## config.mk

```make
export PLATFORM = ihp-sg13g2
export DESIGN_NAME = snn_step_sched_flat
export DESIGN_NICKNAME = d
export VERILOG_FILES = /design/src/rtl/snn_step_sched_if.sv /design/src/rtl/snn_step_sched.sv /design/src/flat_wrapper.sv
export SDC_FILE = /design/constraint.sdc
export NUM_CORES = 1
export LEC_CHECK = 0
export BUFFER_PORTS_ARGS = -buffer_cell sg13g2_buf_4
export CAP_MARGIN = 20
export CORE_MARGIN = 24
export CORE_UTILIZATION = 53
export CTS_BUF_LIST = sg13g2_buf_2
export CTS_CLUSTER_SIZE = 8
export DETAILED_ROUTE_END_ITERATION = 8
export GPL_TIMING_DRIVEN = 0
export PLACE_DENSITY = 0.84
export SYNTH_ARGS = -nofsm -noshare
export SYNTH_HDL_FRONTEND = slang
export SYNTH_SLANG_ARGS = --single-unit
```

## constraint.sdc

```tcl
create_clock -name clk -period 11.3 [get_ports clk]
set_input_delay 3.39 -clock clk [delete_from_list [all_inputs] [get_ports clk]]
set_output_delay 3.39 -clock clk [all_outputs]
set_load 0.005 [all_outputs]
```

## src/rtl/snn_step_sched_if.sv

```systemverilog
// Stream bundle for snn_step_sched: event input, spike-row output and weight-dump output.
// The master side is the sequencer; the slave side is the surrounding fabric.
interface snn_step_sched_if #(
  parameter int F  = 48,
  parameter int N  = 96,
  parameter int AW = $clog2(F*N)
);
  logic          ev_valid;
  logic          ev_ready;
  logic [F-1:0]  ev_data;
  logic          sp_valid;
  logic          sp_ready;
  logic [N-1:0]  sp_data;
  logic          wo_valid;
  logic          wo_ready;
  logic [AW-1:0] wo_addr;
  logic [15:0]   wo_data;

  modport master (
    input  ev_valid, ev_data, sp_ready, wo_ready,
    output ev_ready, sp_valid, sp_data, wo_valid, wo_addr, wo_data
  );

  modport slave (
    output ev_valid, ev_data, sp_ready, wo_ready,
    input  ev_ready, sp_valid, sp_data, wo_valid, wo_addr, wo_data
  );
endinterface

```

## src/rtl/snn_step_sched.sv

```systemverilog
// Timestep sequencer for snn_core: fetches one event vector per step, captures and streams
// the spike row, optionally runs a full STDP scan per step and dumps the weights at the end.
module snn_step_sched #(
  parameter int F        = 48,
  parameter int N        = 96,
  parameter int AW       = $clog2(F*N),
  parameter int CORE_LAT = 1
) (
  input  logic                clk,
  input  logic                rst,
  snn_step_sched_if.master    io,
  input  logic                start,
  input  logic [15:0]         num_steps,
  input  logic                learn_en,
  input  logic                dump_en,
  output logic [F-1:0]        core_event_vec,
  input  logic [N-1:0]        core_spikes,
  output logic                stdp_enable,
  output logic [F-1:0]        stdp_pre_bits,
  output logic [N-1:0]        stdp_post_bits,
  output logic [AW-1:0]       rb_addr,
  input  logic signed [15:0]  rb_data,
  output logic                busy,
  output logic                done,
  output logic [15:0]         step_cnt
);

  localparam logic [AW-1:0] LAST     = AW'(F*N-1);
  localparam int            LW       = (CORE_LAT > 1) ? $clog2(CORE_LAT) : 1;
  localparam logic [LW-1:0] LAT_LAST = LW'(CORE_LAT-1);

  typedef enum logic [3:0] {
    S_IDLE, S_FETCH, S_APPLY, S_EMIT, S_LEARN, S_GAP, S_DUMP_RD, S_DUMP_OUT, S_DONE
  } state_t;

  state_t        state, next;
  logic [15:0]   t_last;
  logic          learn_r;
  logic          dump_r;
  logic [LW-1:0] lat_cnt;
  logic [AW-1:0] scan_cnt;
  logic [AW-1:0] dump_addr;
  logic [N-1:0]  spike_r;
  logic [15:0]   wo_data_r;
  logic          last_step;
  state_t        step_next;

  assign last_step = (step_cnt == t_last);
  assign step_next = last_step ? (dump_r ? S_DUMP_RD : S_DONE) : S_FETCH;

  // State register
  always_ff @(posedge clk or posedge rst) begin
    if (rst) state <= S_IDLE;
    else     state <= next;
  end

  // Next-state logic
  always_comb begin
    next = state;
    case (state)
      S_IDLE: begin
        if (start) begin
          if (num_steps == 16'd0) next = dump_en ? S_DUMP_RD : S_DONE;
          else                    next = S_FETCH;
        end else begin
          next = S_IDLE;
        end
      end
      S_FETCH:    next = io.ev_valid ? S_APPLY : S_FETCH;
      S_APPLY:    next = (lat_cnt == LAT_LAST) ? S_EMIT : S_APPLY;
      S_EMIT: begin
        if (io.sp_ready) next = learn_r ? S_LEARN : step_next;
        else             next = S_EMIT;
      end
      S_LEARN:    next = (scan_cnt == LAST) ? S_GAP : S_LEARN;
      S_GAP:      next = step_next;
      S_DUMP_RD:  next = S_DUMP_OUT;
      S_DUMP_OUT: begin
        if (io.wo_ready) next = (dump_addr == LAST) ? S_DONE : S_DUMP_RD;
        else             next = S_DUMP_OUT;
      end
      S_DONE:     next = S_IDLE;
      default:    next = S_IDLE;
    endcase
  end

  assign io.ev_ready = (state == S_FETCH);
  assign io.sp_valid = (state == S_EMIT);
  assign io.sp_data  = spike_r;
  assign io.wo_valid = (state == S_DUMP_OUT);
  assign io.wo_addr  = dump_addr;
  assign io.wo_data  = wo_data_r;
  assign stdp_enable = (state == S_LEARN);
  assign busy        = (state != S_IDLE);
  assign done        = (state == S_DONE);

  // The read port is pointed at the next word while the current one is offered, so the
  // synchronous read has already landed when DUMP_RD registers it.
  assign rb_addr = (state == S_DUMP_OUT && dump_addr != LAST) ? dump_addr + AW'(1) : dump_addr;

  // Datapath registers: run configuration, event/spike capture, scan and dump counters
  always_ff @(posedge clk or posedge rst) begin
    if (rst) begin
      t_last         <= 16'd0;
      learn_r        <= 1'b0;
      dump_r         <= 1'b0;
      lat_cnt        <= '0;
      scan_cnt       <= '0;
      dump_addr      <= '0;
      spike_r        <= '0;
      wo_data_r      <= 16'd0;
      core_event_vec <= '0;
      stdp_pre_bits  <= '0;
      stdp_post_bits <= '0;
      step_cnt       <= 16'd0;
    end else begin
      case (state)
        S_IDLE: begin
          if (start) begin
            t_last    <= num_steps - 16'd1;
            learn_r   <= learn_en;
            dump_r    <= dump_en;
            step_cnt  <= 16'd0;
            dump_addr <= '0;
          end
        end
        S_FETCH: begin
          if (io.ev_valid) begin
            core_event_vec <= io.ev_data;
            lat_cnt        <= '0;
          end
        end
        S_APPLY: begin
          if (lat_cnt == LAT_LAST) spike_r <= core_spikes;
          else                     lat_cnt <= lat_cnt + LW'(1);
        end
        S_EMIT: begin
          if (io.sp_ready) begin
            stdp_pre_bits  <= core_event_vec;
            stdp_post_bits <= spike_r;
            scan_cnt       <= '0;
            if (!learn_r && !last_step) step_cnt <= step_cnt + 16'd1;
          end
        end
        S_LEARN: begin
          if (scan_cnt != LAST) scan_cnt <= scan_cnt + AW'(1);
        end
        S_GAP: begin
          if (!last_step) step_cnt <= step_cnt + 16'd1;
        end
        S_DUMP_RD: wo_data_r <= rb_data;
        S_DUMP_OUT: begin
          if (io.wo_ready && dump_addr != LAST) dump_addr <= dump_addr + AW'(1);
        end
        S_DONE: begin
          core_event_vec <= '0;
          dump_addr      <= '0;
        end
        default: ;
      endcase
    end
  end

endmodule

```

## src/flat_wrapper.sv

```systemverilog
// flat-port wrapper written by rule: the top's interface ports become plain ports
module snn_step_sched_flat 
#(
  parameter int F        = 48,
  parameter int N        = 96,
  parameter int AW       = $clog2(F*N),
  parameter int CORE_LAT = 1
)
  (clk, rst, start, num_steps, learn_en, dump_en, core_event_vec, core_spikes, stdp_enable, stdp_pre_bits, stdp_post_bits, rb_addr, rb_data, busy, done, step_cnt, io_ev_valid, io_ev_data, io_sp_ready, io_wo_ready, io_ev_ready, io_sp_valid, io_sp_data, io_wo_valid, io_wo_addr, io_wo_data);
  snn_step_sched_if #(.F(F), .N(N), .AW(AW)) io_i ();
  input  logic clk;
  input  logic rst;
  input  logic start;
  input  logic [15:0] num_steps;
  input  logic learn_en;
  input  logic dump_en;
  output logic [F-1:0] core_event_vec;
  input  logic [N-1:0] core_spikes;
  output logic stdp_enable;
  output logic [F-1:0] stdp_pre_bits;
  output logic [N-1:0] stdp_post_bits;
  output logic [AW-1:0] rb_addr;
  input  logic signed [15:0] rb_data;
  output logic busy;
  output logic done;
  output logic [15:0] step_cnt;
  input wire logic [$bits(io_i.ev_valid)-1:0] io_ev_valid;
  input wire logic [$bits(io_i.ev_data)-1:0] io_ev_data;
  input wire logic [$bits(io_i.sp_ready)-1:0] io_sp_ready;
  input wire logic [$bits(io_i.wo_ready)-1:0] io_wo_ready;
  output wire logic [$bits(io_i.ev_ready)-1:0] io_ev_ready;
  output wire logic [$bits(io_i.sp_valid)-1:0] io_sp_valid;
  output wire logic [$bits(io_i.sp_data)-1:0] io_sp_data;
  output wire logic [$bits(io_i.wo_valid)-1:0] io_wo_valid;
  output wire logic [$bits(io_i.wo_addr)-1:0] io_wo_addr;
  output wire logic [$bits(io_i.wo_data)-1:0] io_wo_data;
  assign io_i.ev_valid = io_ev_valid;
  assign io_i.ev_data = io_ev_data;
  assign io_i.sp_ready = io_sp_ready;
  assign io_i.wo_ready = io_wo_ready;
  assign io_ev_ready = io_i.ev_ready;
  assign io_sp_valid = io_i.sp_valid;
  assign io_sp_data = io_i.sp_data;
  assign io_wo_valid = io_i.wo_valid;
  assign io_wo_addr = io_i.wo_addr;
  assign io_wo_data = io_i.wo_data;
  snn_step_sched #(.F(F), .N(N), .AW(AW), .CORE_LAT(CORE_LAT)) u_core (.clk(clk), .rst(rst), .io(io_i), .start(start), .num_steps(num_steps), .learn_en(learn_en), .dump_en(dump_en), .core_event_vec(core_event_vec), .core_spikes(core_spikes), .stdp_enable(stdp_enable), .stdp_pre_bits(stdp_pre_bits), .stdp_post_bits(stdp_post_bits), .rb_addr(rb_addr), .rb_data(rb_data), .busy(busy), .done(done), .step_cnt(step_cnt));
endmodule
```

==> results of run 1 <==
-- cell families after synthesis --
logic type | after synthesis | share of synthesized area (%)
XOR/XNOR | 40 | 2.02
multiplexers | 268 | 16.9
buffers and inverters | 164 | 4.58
flip-flops | 368 | 62.7
AO/OA/AOI/OAI | 142 | 4.74
AND/OR/NAND/NOR | 278 | 9.06
-- path summary, 6_finish.rpt --
path,from,endpoint
setup / recovery,u_core.state[2]$_DFF_PP0_,rb_addr[11]
hold / removal,u_core.t_last[12]$_DFFE_PP0P_,u_core.t_last[12]$_DFFE_PP0P_
setup reg to reg,u_core.state[2]$_DFF_PP0_,u_core.stdp_pre_bits[35]$_DFFE_PP0P_
hold reg to reg,u_core.t_last[12]$_DFFE_PP0P_,u_core.t_last[12]$_DFFE_PP0P_
max in group asynchronous,rst,u_core.io.wo_data[13]$_DFFE_PP0P_
min in group asynchronous,rst,u_core.io.wo_data[11]$_DFFE_PP0P_
-- power breakdown --
group          internal (µW)  switching [µW]
combinational            962             600
sequential              2560             270
clock                    210             333
-- metrics by stage --
step / util [%] / area, µm² / std cells / total power, µW / setup TNS, ns
2_1_floorplan: - / 28800 / 1260 / 3430 / 0
4_1_cts: 73.3 / 38700 / 2081 / 4940 / 0
5_1_grt: 73.3 / 38700 / 2081 / 5140 / 0
3_3_place_gp: 69.1 / 36500 / 1794 / 4390 / -234.54
6_report: 73.3 / 38700 / 2081 / 4930 / 0
3_5_place_dp: 70.9 / 37400 / 1920 / 4420 / 0
-- sequential cells by signal (all words and copies together) (netlist names), 13 cells and up --
signal / count
u_core.t_last: 16
u_core.stdp_post_bits: 96
u_core.core_event_vec: 48
u_core.step_cnt: 16
u_core.io.wo_data: 16
u_core.scan_cnt: 13
u_core.stdp_pre_bits: 48
u_core.io.wo_addr: 13
u_core.io.sp_data: 96
-- routing by layer --
| layer | wire length [µm] | vias up | track usage, % |
|---|---|---|---|
| Metal5 | 31 | - | 0 |
| Metal4 | 1910 | 6 | 0.240 |
| Metal3 | 34600 | 262 | 19.8 |
| Metal2 | 40600 | 6095 | 30.4 |
| Metal1 | - | 6260 | - |
-- critical path, delay by kind of cell (launching register included) --
family                 cells  cell delay [ns]
XOR/XNOR                   1             0.10
buffers and inverters      8             1.01
AND/OR/NAND/NOR            3             0.47
flip-flops                 1             0.20
-- cell type report --
class	instances	area share, %
plain buffers	88	2.32
clock buffers	113	2.65
clock inverters	48	0.731
inverters	76	1.07
multi-input cells	728	24.3
flip-flops and latches	368	46.6
repair buffers	660	22.4
-- Yosys cell counts --
library cell / number / area share, %
and4_1: 5 / 0.25
inv_1: 75 / 1.4
buf_16: 1 / 0.16
a21o_1: 8 / 0.35
xor2_1: 24 / 1.2
buf_8: 5 / 0.41
nand2_1: 45 / 1.1
nand4_1: 15 / 0.57
or4_2: 1 / 0.057
nor4_1: 12 / 0.45
or2_1: 5 / 0.16
nand3b_1: 2 / 0.088
and2_1: 15 / 0.47
buf_1: 31 / 0.78
nor2b_2: 1 / 0.044
buf_4: 9 / 0.45
a21oi_1: 23 / 0.73
dfrbpq_1: 368 / 63
mux2_1: 268 / 17
and3_1: 6 / 0.27
o21ai_1: 96 / 3.0
nor3_2: 5 / 0.28
and4_2: 1 / 0.057
a21oi_2: 1 / 0.050
buf_2: 42 / 1.3
nor2_2: 2 / 0.076
or3_1: 3 / 0.13
nor3_1: 20 / 0.63
inv_2: 1 / 0.025
xnor2_1: 16 / 0.81
nor2b_1: 10 / 0.32
or4_1: 4 / 0.20
nand3_1: 75 / 2.4
nor4_2: 3 / 0.23
a221oi_1: 4 / 0.20
nand2b_1: 9 / 0.28
a22oi_1: 10 / 0.38
nor2_1: 39 / 0.98
-- cell usage in the layout (no fill, tap or decap), types with 2 or more instances in the layout --
master,netlist,final
xnor2_1,16,16
nor3_1,20,20
and2_1,15,15
or3_1,3,3
inv_2,1,7
inv_4,0,2
dfrbpq_1,368,368
buf_1,31,157
a21o_1,8,8
a21oi_1,23,23
a221oi_1,4,4
nor2b_1,10,10
nor2_1,39,39
o21ai_1,96,96
and3_1,6,6
buf_4,9,543
xor2_1,24,24
nand2_1,45,45
or4_1,4,4
buf_8,5,5
nor4_1,12,12
nand4_1,15,15
nand2b_1,9,9
nand3_1,75,75
nand3b_1,2,2
or2_1,5,5
buf_2,42,155
and4_1,5,5
nor2_2,2,2
mux2_1,268,268
inv_1,75,115
a22oi_1,10,10
nor3_2,5,5
nor4_2,3,3
==> key figures, run 1 <==
Worst hold path
  • Hold Crit Depth: 2
  • Worst Hold Class: reg -> reg

GRT
  • First-pass GRT wire length: approximately 110000 µm
  • Gr usage total: 12.3%
  • Vias in the first global route: between 10000 and 15000
  • Initial antenna violation count: 1
  • Pin count of the biggest net entering global routing: 17
  • Remaining Overflow, GRT: 0

Synth
  • Synthesized flop and latch total: 368
  • Cell count after synthesis: 1260
  • Mapped Nets: 1444
  • Avg Inst Size Synth: 22.8 µm²
  • Register area share after synthesis: 62.7%
  • Post-synthesis cell area: 28800 µm²
  • Synth warnings: 1
  • Synth cell types: 38

Timing
  • Pins over their fanout limit: 1
  • Max Clk Rate: approximately 180 MHz
  • Final Skew: roughly 0.047 ns
  • Final hold vios: 0
  • Minimum clock period: 5.66 ns
  • Fin worst setup slack: 5.64 ns
  • Slew headroom: between 80% and 90%
  • RSZ-0062 raised after global routing: false
  • Hold_ws: 0.296 ns
  • Final Setup Violations: 0
  • Max-slew violation count: 0
  • Fin crit share: 50.1%
  • Measured slew at the worst slew-check pin: 0.327 ns

Job
  • Max_cap viols: 0

Layout
  • Layout area overhead: 34.7%
  • Proportion of layout cells with a drive suffix above 1: a little over a third
  • Register area: around 18000 µm²
  • Final net count: 2209
  • Filler cells: 2165
  • ANT cells: 0
  • Multi-input logic area: about 9400 µm²

Critical path
  • CP max stage delay: 0.22 ns
  • Crit. End Element: primary output
  • Critical path startpoint category: flop
  • Crit path cell chain: buf_8 -> buf_1 -> nor2b_1 -> nand2b_1 -> buf_2 -> buf_1 -> inv_1 -> buf_2 -> buf_1 -> nand4_1 -> xnor2_1 -> buf_4
  • Top cell by count, worst path: buf_1
  • Reg2Reg Setup Slack: 9.23 ns
  • R2R cell count: 10
  • Max stage delay cell, worst path: nor2b_1
  • Kind of critical path: reg -> out
  • Req. time, crit path: 7.91 ns
  • Critical-path maximum fanout: 8
  • Crit path arrival time: around 2.3 ns

Detailed routing
  • Routed WL: 77100 µm
  • DR iter-0 viols: 833
  • DR vias/cell: about 6
  • Via count: about 13000
  • Post-route ant nets: 0
  • DRC Markers: 0
  • DR WL/cell: 37.1 µm
  • Pre-antenna DRT Iters: 4

Place
  • GP Congestion: 0.629
  • Dpl hpwl: 63500 µm
  • Pre-CTS setup slack: 6.18 ns
  • IO buf count: 534

Floorplan
  • Row cnt: 60
  • Chip Height: 281 µm
  • Die area: 78900 µm²
  • Core Area: around 53000 µm²
  • Well Taps: 0
  • Num ports: 536
  • Initial Util: 54.5%
  • Die X: 281 µm

Clocking
  • Bufs on Longest Clock Path: 3
  • H-tree Lvls: 4
  • Worst-Skew Late Latency: 0.53 ns
  • Clk slew on worst S/H paths: ~0.050 ns
  • Post-CTS Resized: 0
  • CTS tree: done
  • Clock sink count: 368
  • Post-CTS Hold Fix Bufs: 0
  • Clock root buffer: buf_2
  • Post-CTS setup buffers: 0
  • Total CTS buffers: approximately 100

Pwr
  • Pwr/cell area: 127 nW/µm²
  • Leak: between 1 and 1.5 µW
  • VDD IR max: ~2.3 mV

Status
  • Status: complete, but fails checks
  • Failing checks: fanout limit
(Power assumes the default switching activity.)
==> run 2: changes to the inputs <==
CORE_UTILIZATION = 48   (was 53)
PLACE_DENSITY = 0.8   (was 0.84)
clock period = 4.6 ns   (was 11.3 ns; I/O delays follow)
==> run 2 against run 1 <==
The run still ends with fanout limit unresolved. Utilization shrank 8.0 points. Worst setup slack lost 4.7 ns. Via count shrank 0.69%. Routed wire length shrank 0.33%. Critical path depth is the same. Critical path type unchanged. Critical endpoint is now rb_addr[10]. Largest power group unchanged. Highest routed layer unchanged.
==> key figures, run 2 (same netlist as run 1, synthesis figures left out) <==
Status
  • Status: complete, but fails checks
  • Failing checks: fanout limit

Critical path
  • Crit. End Element: primary output
  • Critical-path maximum fanout: 8
  • Crit path arrival time: 2.31 ns
  • Kind of critical path: reg -> out
  • Req. time, crit path: 3.22 ns
  • Critical path startpoint category: flop
  • Reg2Reg Setup Slack: 2.49 ns

Worst hold path
  • Worst Hold Class: reg -> reg

Layout
  • Final Core Density: 65.4%
  • Finished Cell Area: a little under 40000 µm²
  • Most common cell after layout, fill and taps aside: buf_4
  • Proportion of layout cells with a drive suffix above 1: 35.0%
  • Layout Cells excl Fill: 2067
  • ANT cells: 0
  • Commonest non-fill, non-tap cells in the layout: buf_4, dfrbpq_1, mux2_1
  • Final net count: around 2200
  • Layout area overhead: 34.4%

Timing
  • Minimum clock period: roughly 3.7 ns
  • RSZ-0062 raised after global routing: false
  • Final Skew: 0.0544 ns
  • Pins over their fanout limit: 1
  • Fin crit share: around 80%
  • Fin worst setup slack: 0.907 ns
  • Slew headroom: between 80% and 90%
  • TNS Setup: 0 ns
  • Final Setup Violations: 0
  • Max Clk Rate: 271 MHz
  • Final hold vios: 0
  • Measured slew at the worst slew-check pin: between 0.3 and 0.4 ns
  • Max-slew violation count: 0

Floorplan
  • Chip Height: 293 µm
  • Num ports: 536
  • Row cnt: 64
  • Well Taps: 0
  • Die X: between 200 and 300 µm
  • Core Area: 59100 µm²
  • Initial Util: roughly half
  • Die area: 85700 µm²

Detailed routing
  • DR iter-0 viols: roughly 780
  • DR vias/cell: approximately 6
  • Routed WL: ~77000 µm
  • Via count: 12500
  • DR WL/cell: 37.2 µm
  • Post-route ant nets: 0
  • Pre-antenna DRT Iters: 7
  • DRC Markers: 0

GRT
  • Metal2 Track Usage GR: 27.8%
  • First-pass GRT wire length: 110000 µm
  • Gr usage total: a little under an eighth
  • Vias in the first global route: 13200
  • Pin count of the biggest net entering global routing: 17
  • Metal4 global-route usage: less than 1%
  • Remaining Overflow, GRT: 0
  • Most utilized layer in the global route result: Metal2
  • Metal3 GRT Util: between 10% and 20%
  • Initial antenna violation count: 1

Place
  • IO buf count: 534
  • Pre-CTS setup slack: 1.43 ns
  • Dpl hpwl: 63300 µm
  • Inst Count DP: 1917
  • Placed cell areas: 37400 µm²
  • GP Congestion: 0.639

Clocking
  • Worst-Skew Late Latency: 0.54 ns
  • Clock root buffer: buf_2
  • H-tree Lvls: 4
  • Clk slew on worst S/H paths: roughly 0.06 ns
  • CTS tree: done
  • Total CTS buffers: between 100 and 150
  • Bufs on Longest Clock Path: 3
  • Post-CTS setup buffers: 0
  • Clock sink count: 368
  • Post-CTS Hold Fix Bufs: 0
  • Post-CTS Resized: 0

Pwr
  • VDD IR max: around 3.5 mV
  • Leak: 1.61 µW
  • Pwr/cell area: 313 nW/µm²

Job
  • Max_cap viols: 0
run 2: routing by layer:
| layer | vias to the layer above | routed length (µm) |
|---|---|---|
| Metal1 | 6232 | - |
| Metal2 | 6082 | 39800 |
| Metal3 | 220 | 35600 |
| Metal4 | 2 | 1410 |
| Metal5 | - | 14 |
run 2: area by class of cell:
type | count | area [µm²]
clock buffer | 113 | 1030
buffer | 88 | 900
inverter | 76 | 421
timing repair buffer | 657 | 8640
clock inverter | 37 | 209
sequential | 368 | 18000
multi-input combinational | 728 | 9410
fill | 2708 | 20500
run 2: power breakdown:
part / total (µW) / switching, µW / internal (µW)
clock network: 1300 / 800 / 504
registers: 6930 / 646 / 6280
logic: 3840 / 1480 / 2360
total: 12100 / 2930 / 9150
run 2: path summary, 6_finish.rpt:
path | startpoint | endpoint | depth (start not counted)
max | u_core.state[2]$_DFF_PP0_ | rb_addr[10] | 12
max reg2reg | u_core.state[2]$_DFF_PP0_ | u_core.stdp_post_bits[33]$_DFFE_PP0P_ | 10
min | u_core.t_last[8]$_DFFE_PP0P_ | u_core.t_last[8]$_DFFE_PP0P_ | 2
min in group asynchronous | rst | u_core.io.wo_data[11]$_DFFE_PP0P_ | 4
min reg2reg | u_core.t_last[8]$_DFFE_PP0P_ | u_core.t_last[8]$_DFFE_PP0P_ | 2
max in group asynchronous | rst | u_core.stdp_pre_bits[18]$_DFFE_PP0P_ | 8
run 2: per-stage QoR:
stage          power [µW]  hold slack [ns]
2_1_floorplan        8340            0.265
3_3_place_gp        10700            0.276
3_5_place_dp        10800            0.286
4_1_cts             12100            0.301
5_1_grt             12600            0.314
6_report            12100            0.297
run 2: critical path, cell delays in order (launching register included):
cell	delay, ns
dfrbpq_1	0.20
buf_8	0.07
buf_1	0.15
nor2b_1	0.20
nand2b_1	0.08
buf_2	0.09
buf_1	0.15
inv_1	0.11
buf_2	0.12
buf_1	0.18
nand3_1	0.14
xnor2_1	0.16
buf_4	0.14
==> run 3: changes to the inputs <==
CORE_UTILIZATION = 53   (was 48)
PLACE_DENSITY = 0.84   (was 0.8)
clock period = 3.6 ns   (was 4.6 ns; I/O delays follow)
==> run 3 against run 2 <==
The flow still finishes with violations (fanout limit). Utilization is 7.9 points higher. Sequential power is 28% higher. Combinational power is 28% higher. Die area is 7.9% lower. Flip-flop and latch count stayed put. Critical path type unchanged. Largest cell class unchanged.
==> key figures, run 3 (same netlist as run 1, synthesis figures left out) <==
Critical path
  • Crit path arrival time: 2.17 ns
  • Critical-path maximum fanout: 8
  • Reg2reg end: u_core.stdp_pre_bits[44]$_DFFE_PP0P_
  • Req. time, crit path: 2.52 ns
  • Critical path startpoint category: flop
  • Kind of critical path: reg -> out
  • R2R cell count: 10
  • Crit. End Element: primary output
  • Reg-to-reg startpoint: u_core.state[2]$_DFF_PP0_
  • Reg2Reg Setup Slack: 1.52 ns

GRT
  • Metal4 global-route usage: 0.0746%
  • Pin count of the biggest net entering global routing: 17
  • Initial antenna violation count: 1
  • Metal2 Track Usage GR: 31.0%
  • First-pass GRT wire length: 112000 µm
  • Most utilized layer in the global route result: Metal2
  • Gr usage total: 12.5%
  • Metal3 GRT Util: 20.0%
  • Remaining Overflow, GRT: 0
  • Vias in the first global route: roughly 13000

Clocking
  • Clk slew on worst S/H paths: 0.05 ns
  • Clock root buffer: buf_2
  • H-tree Lvls: 4
  • Worst-Skew Late Latency: 0.52 ns
  • Bufs on Longest Clock Path: 3
  • Clock sink count: 368
  • Post-CTS Hold Fix Bufs: 0
  • CTS tree: done
  • Post-CTS setup buffers: 0
  • Total CTS buffers: 99

Place
  • Pre-CTS setup slack: approximately 0.82 ns
  • GP Congestion: around 0.64
  • Dpl hpwl: 63900 µm
  • IO buf count: around 530

Detailed routing
  • Routed WL: roughly 78000 µm
  • DR WL/cell: 37.6 µm
  • DR vias/cell: 6.09
  • Via count: ~13000
  • DR iter-0 viols: 796
  • DRC Markers: 0
  • Post-route ant nets: 0
  • Pre-antenna DRT Iters: 4

Pwr
  • Pwr/cell area: 400 nW/µm²
  • VDD IR max: 5.21 mV
  • Total Power: between 15000 and 20000 µW
  • Leak: 1.21 µW

Layout
  • ANT cells: 0
  • Filler cells: roughly 2200
  • Proportion of layout cells with a drive suffix above 1: 35.1%
  • Layout area overhead: 34.6%
  • Most common cell after layout, fill and taps aside: buf_4
  • Commonest non-fill, non-tap cells in the layout: buf_4, dfrbpq_1, mux2_1
  • Final Core Density: 73.3%
  • Final net count: about 2200

Floorplan
  • Chip Height: 281 µm
  • Row cnt: 60
  • Die area: approximately 80000 µm²
  • Well Taps: 0
  • Initial Util: 54.5%
  • Num ports: 536
  • Core Area: 52800 µm²
  • Die X: ~280 µm

Timing
  • Hold_ws: 0.295 ns
  • Final hold vios: 0
  • Max Clk Rate: just over 300 MHz
  • Final Skew: between 0.04 and 0.05 ns
  • RSZ-0062 raised after global routing: false
  • Measured slew at the worst slew-check pin: between 0.3 and 0.4 ns
  • Pins over their fanout limit: 1
  • Max-slew violation count: 0
  • Fin crit share: between 90% and 100%
  • Final Setup Violations: 0
  • Slew headroom: ~86%
  • Fin worst setup slack: roughly 0.35 ns
  • Minimum clock period: 3.25 ns
  • TNS Setup: 0 ns

Worst hold path
  • Worst Hold Class: reg -> reg
  • Worst Min Path Start: u_core.t_last[9]$_DFFE_PP0P_
  • Hold Crit Depth: 2
  • Endpoint, Worst Hold: u_core.t_last[9]$_DFFE_PP0P_

Status
  • Failing checks: fanout limit
  • Status: complete, but fails checks

Job
  • Max_cap viols: 0
[run 3: cell types whose count changed in the layout (fill, tap and decap cells not counted), sizes merged]
cell  before  now
inv      113  121
[run 3: cell type report]
type | count | area (µm²) | area share, %
Sequential cell | 368 | 18000 | 46.6
Multi-Input combinational cell | 728 | 9410 | 24.3
Timing Repair Buffer | 657 | 8640 | 22.3
Clock buffer | 113 | 1030 | 2.65
Buffer | 88 | 900 | 2.33
Inverter | 76 | 421 | 1.09
Clock inverter | 45 | 259 | 0.671
[run 3: critical path, stage by stage (launching register included)]
cell and delay, ns:
dfrbpq_1 0.20, buf_8 0.08, buf_1 0.16, nor2b_2 0.18, nand2b_1 0.07, buf_2 0.08
buf_1 0.13, inv_1 0.10, buf_2 0.11, buf_1 0.17, nand4_1 0.16, xnor2_1 0.12
buf_4 0.12
[run 3: routing by layer]
layer   up-vias  wire length, µm
Metal1     6239                -
Metal2     6131            41300
Metal3      253            35000
Metal4        4             1620
Metal5        -               53
[run 3: how the worst max path moves through the flow]
stage                     slack (ns)                              endpoint  cells after the start                       from
after floorplan                 0.72  u_core.core_event_vec[0]$_DFFE_PP0P_                      1                        rst
after global routing            0.06                           rb_addr[11]                     12  u_core.state[2]$_DFF_PP0_
final                           0.35                           rb_addr[11]                     12  u_core.state[2]$_DFF_PP0_
after global placement          0.02          u_core.t_last[4]$_DFFE_PP0P_                      2                        rst
after detailed placement        0.82                           rb_addr[11]                     12  u_core.state[2]$_DFF_PP0_
after CTS                       0.27                           rb_addr[11]                     12  u_core.state[2]$_DFF_PP0_
[run 3: what timing repair did]
action | in CTS | in global routing
hold endpoints to repair | 0 | 0
setup endpoints to repair | 0 | 1
resized for setup | 0 | 1
[run 3: where the power goes]
part / switching [µW] / internal (µW)
Clock: 1040 / 652
Combinational: 1890 / 3020
Sequential: 846 / 8020
Total: 3780 / 11700
[run 3: stage by stage]
stage / cell area [µm²] / std cells
4_1_cts: 38700 / 2075
5_1_grt: 38700 / 2075
3_3_place_gp: 36500 / 1794
3_5_place_dp: 37400 / 1917
2_1_floorplan: 28800 / 1260
6_report: 38700 / 2075
